<file path="src/rtl/upsizer_aw_arbiter.sv">
// Round-robin write-path arbiter in front of the upsizer: AW grant, W ownership until WLAST,
// and in-order B routing back to the issuing master through a small index FIFO.
//
// state   | meaning
// IDLE    | no grant; pick next requester when the B-routing FIFO has room
// AW      | present granted master's AW to the upsizer, wait for handshake
// W       | granted master owns the W channel until its WLAST handshake
module upsizer_aw_arbiter #(
    parameter int NUM_M       = 2,
    parameter int ADDR_WIDTH  = 32,
    parameter int LEN_WIDTH   = 8,
    parameter int ID_WIDTH    = 3,
    parameter int DATA_WIDTH  = 128,
    parameter int OUTSTANDING = 4
) (
    input  logic                        aclk,
    input  logic                        arst_n,
    input  logic [NUM_M-1:0]            m_awvalid_i,
    input  logic [NUM_M*ADDR_WIDTH-1:0] m_awaddr_i,
    input  logic [NUM_M*LEN_WIDTH-1:0]  m_awlen_i,
    input  logic [NUM_M*3-1:0]          m_awsize_i,
    input  logic [NUM_M*2-1:0]          m_awburst_i,
    input  logic [NUM_M*ID_WIDTH-1:0]   m_awid_i,
    output logic [NUM_M-1:0]            m_awready_o,
    input  logic [NUM_M*DATA_WIDTH-1:0] m_wdata_i,
    input  logic [NUM_M-1:0]            m_wvalid_i,
    input  logic [NUM_M-1:0]            m_wlast_i,
    output logic [NUM_M-1:0]            m_wready_o,
    output logic [NUM_M-1:0]            m_bvalid_o,
    output logic [ID_WIDTH-1:0]         m_bid_o,
    output logic [1:0]                  m_bresp_o,
    input  logic [NUM_M-1:0]            m_bready_i,
    output logic [ADDR_WIDTH-1:0]       s_awaddr_o,
    output logic [LEN_WIDTH-1:0]        s_awlen_o,
    output logic [2:0]                  s_awsize_o,
    output logic [1:0]                  s_awburst_o,
    output logic [ID_WIDTH-1:0]         s_awid_o,
    output logic                        s_awvalid_o,
    input  logic                        s_awready_i,
    output logic [DATA_WIDTH-1:0]       s_wdata_o,
    output logic                        s_wvalid_o,
    output logic                        s_wlast_o,
    input  logic                        s_wready_i,
    input  logic                        s_bvalid_i,
    input  logic [ID_WIDTH-1:0]         s_bid_i,
    input  logic [1:0]                  s_bresp_i,
    output logic                        s_bready_o
);

    localparam int GW = (NUM_M > 1) ? $clog2(NUM_M) : 1;
    localparam int PW = (OUTSTANDING > 1) ? $clog2(OUTSTANDING) : 1;
    localparam int CW = $clog2(OUTSTANDING + 1);

    typedef enum logic [1:0] {
        ST_IDLE = 2'd0,
        ST_AW   = 2'd1,
        ST_W    = 2'd2
    } state_t;

    state_t          state, state_nxt;
    logic [GW-1:0]   grant, grant_nxt;
    logic [GW-1:0]   rr_ptr, rr_ptr_nxt;
    logic [GW:0]     cand;
    logic            found;

    logic [GW-1:0]   fifo_mem [OUTSTANDING];
    logic [PW-1:0]   wr_ptr, rd_ptr;
    logic [CW-1:0]   count;
    logic            fifo_full, fifo_empty;
    logic            push, pop;
    logic [GW-1:0]   head;
    logic            w_last_hs;

    assign fifo_full  = (count == CW'(OUTSTANDING));
    assign fifo_empty = (count == '0);
    assign head       = fifo_mem[rd_ptr];
    assign push       = (state == ST_AW) && s_awready_i;
    assign pop        = s_bvalid_i && s_bready_o;
    assign w_last_hs  = (state == ST_W) && s_wvalid_o && s_wready_i && s_wlast_o;

    assign m_bid_o   = s_bid_i;
    assign m_bresp_o = s_bresp_i;

    always_comb begin
        state_nxt  = state;
        grant_nxt  = grant;
        rr_ptr_nxt = rr_ptr;
        found      = 1'b0;
        cand       = '0;
        case (state)
            ST_IDLE: begin
                if (|m_awvalid_i && !fifo_full) begin
                    // scan cyclically starting at the round-robin pointer
                    for (int i = 0; i < NUM_M; i++) begin
                        cand = {1'b0, rr_ptr} + (GW+1)'(i);
                        if (cand >= (GW+1)'(NUM_M)) begin
                            cand = cand - (GW+1)'(NUM_M);
                        end
                        if (!found && m_awvalid_i[cand[GW-1:0]]) begin
                            found     = 1'b1;
                            grant_nxt = cand[GW-1:0];
                        end
                    end
                    state_nxt = ST_AW;
                end
            end
            ST_AW: begin
                if (s_awready_i) begin
                    state_nxt = ST_W;
                end
            end
            ST_W: begin
                if (w_last_hs) begin
                    rr_ptr_nxt = (grant == GW'(NUM_M - 1)) ? '0 : grant + GW'(1);
                    state_nxt  = ST_IDLE;
                end
            end
            default: state_nxt = ST_IDLE;
        endcase
    end

    always_comb begin
        s_awvalid_o = 1'b0;
        s_awaddr_o  = '0;
        s_awlen_o   = '0;
        s_awsize_o  = '0;
        s_awburst_o = '0;
        s_awid_o    = '0;
        m_awready_o = '0;
        s_wvalid_o  = 1'b0;
        s_wdata_o   = '0;
        s_wlast_o   = 1'b0;
        m_wready_o  = '0;
        if (state == ST_AW) begin
            s_awvalid_o        = 1'b1;
            s_awaddr_o         = m_awaddr_i[grant*ADDR_WIDTH +: ADDR_WIDTH];
            s_awlen_o          = m_awlen_i[grant*LEN_WIDTH +: LEN_WIDTH];
            s_awsize_o         = m_awsize_i[grant*3 +: 3];
            s_awburst_o        = m_awburst_i[grant*2 +: 2];
            s_awid_o           = m_awid_i[grant*ID_WIDTH +: ID_WIDTH];
            m_awready_o[grant] = s_awready_i;
        end
        if (state == ST_W) begin
            s_wvalid_o        = m_wvalid_i[grant];
            s_wdata_o         = m_wdata_i[grant*DATA_WIDTH +: DATA_WIDTH];
            s_wlast_o         = m_wlast_i[grant];
            m_wready_o[grant] = s_wready_i;
        end
    end

    always_comb begin
        m_bvalid_o = '0;
        s_bready_o = 1'b0;
        if (!fifo_empty) begin
            m_bvalid_o[head] = s_bvalid_i;
            s_bready_o       = m_bready_i[head];
        end
    end

    always_ff @(posedge aclk or negedge arst_n) begin
        if (!arst_n) begin
            state  <= ST_IDLE;
            grant  <= '0;
            rr_ptr <= '0;
            wr_ptr <= '0;
            rd_ptr <= '0;
            count  <= '0;
        end else begin
            state  <= state_nxt;
            grant  <= grant_nxt;
            rr_ptr <= rr_ptr_nxt;
            if (push) begin
                wr_ptr <= (wr_ptr == PW'(OUTSTANDING - 1)) ? '0 : wr_ptr + PW'(1);
            end
            if (pop) begin
                rd_ptr <= (rd_ptr == PW'(OUTSTANDING - 1)) ? '0 : rd_ptr + PW'(1);
            end
            case ({push, pop})
                2'b10:   count <= count + CW'(1);
                2'b01:   count <= count - CW'(1);
                default: count <= count;
            endcase
        end
    end

    // entries are only read while the count says they are valid, so no reset is needed
    always_ff @(posedge aclk) begin
        if (push) begin
            fifo_mem[wr_ptr] <= grant;
        end
    end

endmodule

</file>
<file path="config.mk">
export PLATFORM = asap7
export DESIGN_NAME = upsizer_aw_arbiter
export DESIGN_NICKNAME = d
export VERILOG_FILES = /design/src/rtl/upsizer_aw_arbiter.sv
export SDC_FILE = /design/constraint.sdc
export NUM_CORES = 1
export LEC_CHECK = 0
export BUFFER_PORTS_ARGS = -buffer_cell BUFx4_ASAP7_75t_R
export CAP_MARGIN = 15
export CORE_AREA = 1.5 1.5 17.7 17.9
export CORNER = BC
export DETAILED_ROUTE_END_ITERATION = 12
export DIE_AREA = 0 0 19.2 19.4
export PLACE_DENSITY = 0.66
export SLEW_MARGIN = 20
export SYNTH_ARGS = -nofsm -noshare
export SYNTH_HDL_FRONTEND = slang
export SYNTH_SLANG_ARGS = --single-unit
</file>
<file path="constraint.sdc">
# times in ps, capacitances in fF
create_clock -name aclk -period 230 [get_ports aclk]
set_input_delay 34.5 -clock aclk [delete_from_list [all_inputs] [get_ports aclk]]
set_output_delay 34.5 -clock aclk [all_outputs]
set_load 1 [all_outputs]
</file>
After elaboration in Yosys (flattened, before gate mapping) --
Memory sizes are Yosys's and may differ from the RTL's. Index checks and enable logic that the tools add are counted.
Word-level totals: bits in registers 11, memory bits (writable) 4, bits of input ports 370, output and inout port bits 191, logic and storage cells 110, memories kept 1
Operators by class: $add $sub $neg 8, $mul 1, magnitude comparators 8, equality and inequality tests 10, shifts and indexed selects 6, mux-type cells 48, bitwise operators 3, reductions and logical operators 19
Memories:
- fifo_mem | depth 4, bits a word 1, rd ports 1, clocked after Yosys merged registers in 0, write ports 1, RTL line 66 | logic [GW-1:0] fifo_mem [OUTSTANDING];
Operator list (count):
- 256-bit by 9-bit indexed part select with 128-bit output | 1
- 128-bit two-way mux | 1
- 64-bit by 7-bit indexed part select with 32-bit output | 1
- 32-bit two-way mux | 1
- 1-bit two-way mux | 30
- 2-bit two-way mux | 9
- 16-bit by 5-bit indexed part select with 8-bit output | 1
- 6-bit by 4-bit indexed part select with 3-bit output | 2
- 1-bit logical AND | 9
- 2-bit equality test, second input constant | 4
- 1-bit by 2-bit < comparator with 1-bit output, second input constant | 4
- 8-bit two-way mux | 1
- 2-bit bitwise AND | 3
- 3-bit two-way mux | 2
- 2-bit != test, second input constant | 3
- 2-bit one-hot mux with 3 select lines | 1
- 3-bit one-hot mux with 2 select lines | 1
- 3-bit AND reduction | 2
- 2-bit by 1-bit adder with 2-bit output, second input constant | 2
- 2-bit by 1-bit equality test with 1-bit output, second input constant | 2
- 2-bit nonzero test | 2
- 4-bit by 3-bit indexed part select with 2-bit output | 1
- 3-bit by 1-bit adder with 3-bit output, second input constant | 1
- 3-bit equality test, second input constant | 1
- 14 further kinds | 18

Logic depth before layout (Yosys ltp) --
word-level depth 14, gate-level depth with buffers 8

Worst setup path before layout --
No wires, ideal clock.
kind register to register, start point register rd_ptr[0], end point register count[1], library setup time 15.4 ps, arrival 176.6 ps, data required time 214.6 ps, path slack 38.0 ps, stages on the path, launching flop included 9, path buffers 2, clock period less this slack 192.0 ps, cell sequence DFFASRHQNx1 BUFx6f NAND2x1 OA211x2 OR3x1 AO21x1 BUFx6f AO22x2 XNOR2x1
On the way: cells in the longest elaborated chain, start to end 7, elaborated cells between the ends (all ways) 9
Ends and longest elaborated chain:
- start, declared | RTL line 67 | logic [PW-1:0] wr_ptr, rd_ptr;
- start signal, assigned | RTL line 176 | rd_ptr <= (rd_ptr == PW'(OUTSTANDING - 1)) ? '0 : rd_ptr + PW'(1);
- memory 4 x 1 bit *
- 1-bit two-way mux (implied by the code) * (2 in a row) | RTL line 156 | s_bready_o = m_bready_i[head];
- 1-bit two-way mux * | RTL line 154 | if (!fifo_empty) begin
- 1-bit logical AND * | RTL line 78 | assign pop = s_bvalid_i && s_bready_o;
- 2-bit by 1-bit equality test with 1-bit output / 2-bit equality test (equally long branches) | RTL line 178 | case ({push, pop})
- 3-bit one-hot mux with 2 select lines / 2-bit nonzero test (equally long branches)
- end signal, assigned | RTL line 179 | 2'b10: count <= count + CW'(1);
- end signal, assigned | RTL line 180 | 2'b01: count <= count - CW'(1);
- end signal, assigned | RTL line 181 | default: count <= count;
- end, declared | RTL line 68 | logic [CW-1:0] count;
Mark *: on every way between the ends. The rest lies on a longest branch, timed or not. The select of a mux whose other input is x is not followed. A chain may end at the register's enable or synchronous reset.

Worst setup path in the final report --
start point register grant, end point output port s_awaddr_o[29]
On the way: cells in the longest elaborated chain, start to end 2
Ends and longest elaborated chain:
- start, declared | RTL line 61 | logic [GW-1:0] grant, grant_nxt;
- start signal, assigned | RTL line 170 | grant <= grant_nxt;
- 64-bit by 7-bit indexed part select with 32-bit output | RTL line 136 | s_awaddr_o = m_awaddr_i[grant*ADDR_WIDTH +: ADDR_WIDTH];
- 32-bit two-way mux | RTL line 134 | if (state == ST_AW) begin
- end, declared | RTL line 33 | output logic [ADDR_WIDTH-1:0] s_awaddr_o,
No other way between the ends.

==> Implementation_results.wiki <==
{| class="wikitable"
! Metric !! Value
|-
| Run status || finished, violations left
|-
| Violations in the final reports || setup timing
|-
| Number of design rule violations left after detail routing || 0
|-
| Critical path launch point type || flop
|-
| Number of nets in the finished design || 1617
|-
| Number of iterations in the first detailed-routing pass || 2
|-
| CTS tree || built
|-
| CP max FO || 35
|-
| Post-synthesis average cell area || 0.09308 µm²
|-
| Netlist area before placement || 64.50 µm²
|-
| Slowest cell delay on critical path || 43 ps
|-
| Unrepaired setup endpoints after global routing || true
|-
| Most area-consuming cells after synthesis || AND2x2, AO21x1, BUFx2, DFFASRHQNx1, DFFHQNx1
|-
| Yosys Warn Count || 1
|-
| Number of global-route vias before repair || 7838
|-
| Ratio of total power to cell area || 30760 mW/mm²
|-
| Final antenna-violating net count || 0
|-
| Average wire length per cell after detail routing || 2.690 µm
|-
| PnR Total Power || 0.004198 W
|-
| Post-synth cell types || 27
|-
| Total via count in the routed design || 8418
|-
| Register area share after synthesis || 8.273%
|-
| Number of top-level pins || 561
|-
| WL M4 || 749 µm
|-
| Largest net degree at the start of global routing || 48
|-
| Post-route worst setup slack || -18.79 ps
|-
| Slew at the pin with the worst max-slew slack || 61.13 ps
|-
| M3 routed WL || 1456 µm
|-
| Total clock sinks || 15
|-
| Leading area contributor after synthesis || AND2x2
|-
| Fraction of the mapped netlist area in simple logic gates || 53.96%
|-
| Top-count cell post-synth || AND2x2
|-
| Final Hold Vio Count || 0
|-
| Final clock skew || 1.422 ps
|-
| Post-synthesis sequential element count || 15
|-
| Placer Congestion || 0.6491
|-
| Arrival @ worst endpoint || 214 ps
|-
| Compound-Gate Fraction of Synth Area || 27.28%
|-
| FP Rows || 60
|-
| Cell with the largest stage delay on the worst path || DFFASRHQNx1
|-
| Largest buffer count on any clock path || 2
|-
| Die extent in y || 19.40 µm
|-
| Half-perimeter wire length after detailed placement || 3028 µm
|-
| Fraction of power consumed by the clock network || 1.7%
|-
| Core area || 261.6 µm²
|-
| Critical Path, Cell by Cell || BUFx6f, INVx5, BUFx12f, AO21x1, AND2x2, BUFx4
|-
| CP Data Required Time || 196 ps
|-
| CTS HTree Levels || 1
|-
| Class of the tightest hold or removal check || input pin to async pin
|-
| Effective utilization at floorplan || 24.66%
|-
| Fill cells || 1369
|-
| Number of cells produced by synthesis || 693
|-
| Critical path start-end classification || flop to output port
|-
| Portion of the clock cycle consumed by the worst path in the final layout || 108.2%
|-
| Fin util || 52.17%
|-
| Routed wire length || 3674 µm
|-
| Area share of the leading cell type in the synthesized netlist || 49.10%
|-
| Final number of setup-violating endpoints || 178
|-
| Port bufs || 550
|-
| Time the final worst path needs with I/O delays and setup || 248.8 ps
|-
| Total GRT Usage || 10.77%
|-
| Largest family of logic cells by synthesized area || simple AND/OR/NAND/NOR gates
|-
| Die Outline Area || 372.5 µm²
|-
| Adder-cell share of the synthesized area || 0%
|-
| Internal || 0.002712 W
|-
| First-pass GRT wire length || 4965 µm
|-
| Area delta synth->final || 111.6%
|-
| Net switching power || 0.001486 W
|-
| Switch share || 35.39%
|-
| Overflow left after global routing || 0
|-
| Wl on M2 || 1099 µm
|-
| First DRT Iteration DRCs || 114
|-
| Number of buffers added by the clock tree synthesis step || 3
|-
| Flop pwr share || 5.5%
|-
| Post-synthesis xor/xnor area fraction || 1.763%
|-
| Max VDD drop || 0.009184 V
|-
| Post-route setup TNS || -1381 ps
|-
| Synth top cells by count || AND2x2, AO21x1, BUFx2
|-
| Post-DR vias/cell || 6.163
|-
| Static leakage power || 110.7 nW
|-
| Max_cap viols || 0
|-
| Max Freq || 4019 MHz
|-
| Worst slew margin relative to its limit || 80.90%
|-
| Async SR Flop Fraction || 73.33%
|-
| Cell chosen for the clock root || BUFx4
|-
| Combinational cell fraction of total power || 92.8%
|-
| DIE WIDTH || 19.20 µm
|-
| Clock Pin Slew Worst Setup and Hold Paths || 15 ps
|-
| Element type at the critical path end || output port
|-
| Fraction of layout instances using a drive strength above 1 || 79.86%
|-
| Worst-skew pair later-pin latency || 38 ps
|-
| Most instantiated flip-flop cell in the synthesis netlist || DFFASRHQNx1
|-
| Antenna diodes || 0
|-
| Max Transition Viols Final || 0
|}
## layer usage
layer | up-vias | global-route usage [%] | part of all wire [%]
M7 | - | 0 | 0
M6 | 0 | 0.1494 | 0.11
M5 | 4 | 6.389 | 9.9
M4 | 281 | 10.32 | 20
M3 | 803 | 18.60 | 40
M2 | 4018 | 18.55 | 30
M1 | 3312 | - | -
## registers in the layout, indices dropped and copies added, names as in the netlist
signal / flops
count: 3
fifo_mem: 4
grant: 1
rd_ptr: 2
rr_ptr: 1
state: 2
wr_ptr: 2
## what timing repair did
item | in CTS | in global routing
setup buffers | 8 | 4
hold endpoints to repair | 11 | 0
hold buffers | 1 | 0
pin swaps | 21 | 26
cloned | 3 | 16
endpoints found under the setup margin | 181 | 180
gates resized for setup | 74 | 138
## worst max-delay path: cells and delay by family (launching register included)
family                 cells  cell delay [ps]
AOI/OAI and AO/OA          1               24
buffers and inverters      4               77
DFF                        1               43
and+or+nand+nor            1               14
## final cells by class
type	instances	area, µm²	area share (%)
Multi-Input combinational cell	598	57.62	42.22
Sequential cell	15	5.336	3.910
Tap cell	120	3.499	2.564
Clock inverter	1	0.08748	0.06410
Inverter	11	0.5540	0.4060
Tie cell	11	0.4811	0.3526
Timing Repair Buffer	607	68.58	50.26
Clock buffer	3	0.3062	0.2244
## metrics by stage
stage | instance area [µm²] | setup slack [ps] | hold WS (ps) | std cells
after floorplan | 64.94 | 37.99 | 17.60 | 703
after global placement | 122.8 | 18.04 | 36.82 | 1330
after detailed placement | 122.8 | 16.55 | 37.44 | 1330
after CTS | 127.4 | -8.020 | 5.452 | 1346
after global routing | 136.5 | -16.28 | 6.011 | 1366
final | 136.5 | -18.79 | 5.505 | 1366
## cells in the final DEF (no fill, tap or decap), types with 2 or more instances in the layout
master         n
BUFx10         4
NAND3x1        2
BUFx6f        46
BUFx3         13
BUFx4        514
OA21x2         6
NOR2x1         8
XNOR2x2        5
OA211x2        3
BUFx16f        4
AND2x2       293
BUFx12f       19
TIEHIx1       11
INVx1          9
NAND2x1        9
DFFHQNx1       4
BUFx4f         7
AO21x1       182
OAI21x1        2
AND4x1         2
DFFASRHQNx1   11
AND2x4        69
AND3x1         5
OR3x1          2
## power groups by stage
| stage | logic, W | registers (W) | clock network (W) |
|---|---|---|---|
| 2_1_floorplan | 0.00208 | 0.000224 | 0 |
| 3_3_place_gp | 0.00314 | 0.000240 | 0 |
| 3_5_place_dp | 0.00314 | 0.000241 | 0 |
| 4_1_cts | 0.00340 | 0.000230 | 0.0000733 |
| 5_1_grt | 0.00405 | 0.000233 | 0.0000775 |
| 6_report | 0.00390 | 0.000230 | 0.0000721 |
## cell families after synthesis
| logic type | count (synthesis) |
|---|---|
| AND/OR/NAND/NOR | 395 |
| other | 1 |
| buffers and inverters | 79 |
| flip-flops | 15 |
| XOR/XNOR | 7 |
| AO/OA/AOI/OAI | 196 |
## final timing paths
kind | startpoint | end | slack [ps] | cells past startpoint
setup / recovery | grant$_DFFE_PN0P_ | s_awaddr_o[29] | -19 | 6
min in group aclk | s_awready_i | state[0]$_DFFE_PN0P_ | 22 | 3
hold / removal | arst_n | count[1]$_DFFE_PN0P_ | 6 | 2
max in group asynchronous | arst_n | rr_ptr$_DFFE_PN0P_ | 211 | 2
hold reg to reg | fifo_mem[0]$_DFFE_PP_ | fifo_mem[0]$_DFFE_PP_ | 38 | 1
setup reg to reg | rd_ptr[0]$_DFFE_PN0P_ | count[1]$_DFFE_PN0P_ | 22 | 7
Note: power is estimated with default switching activity, not from simulation.
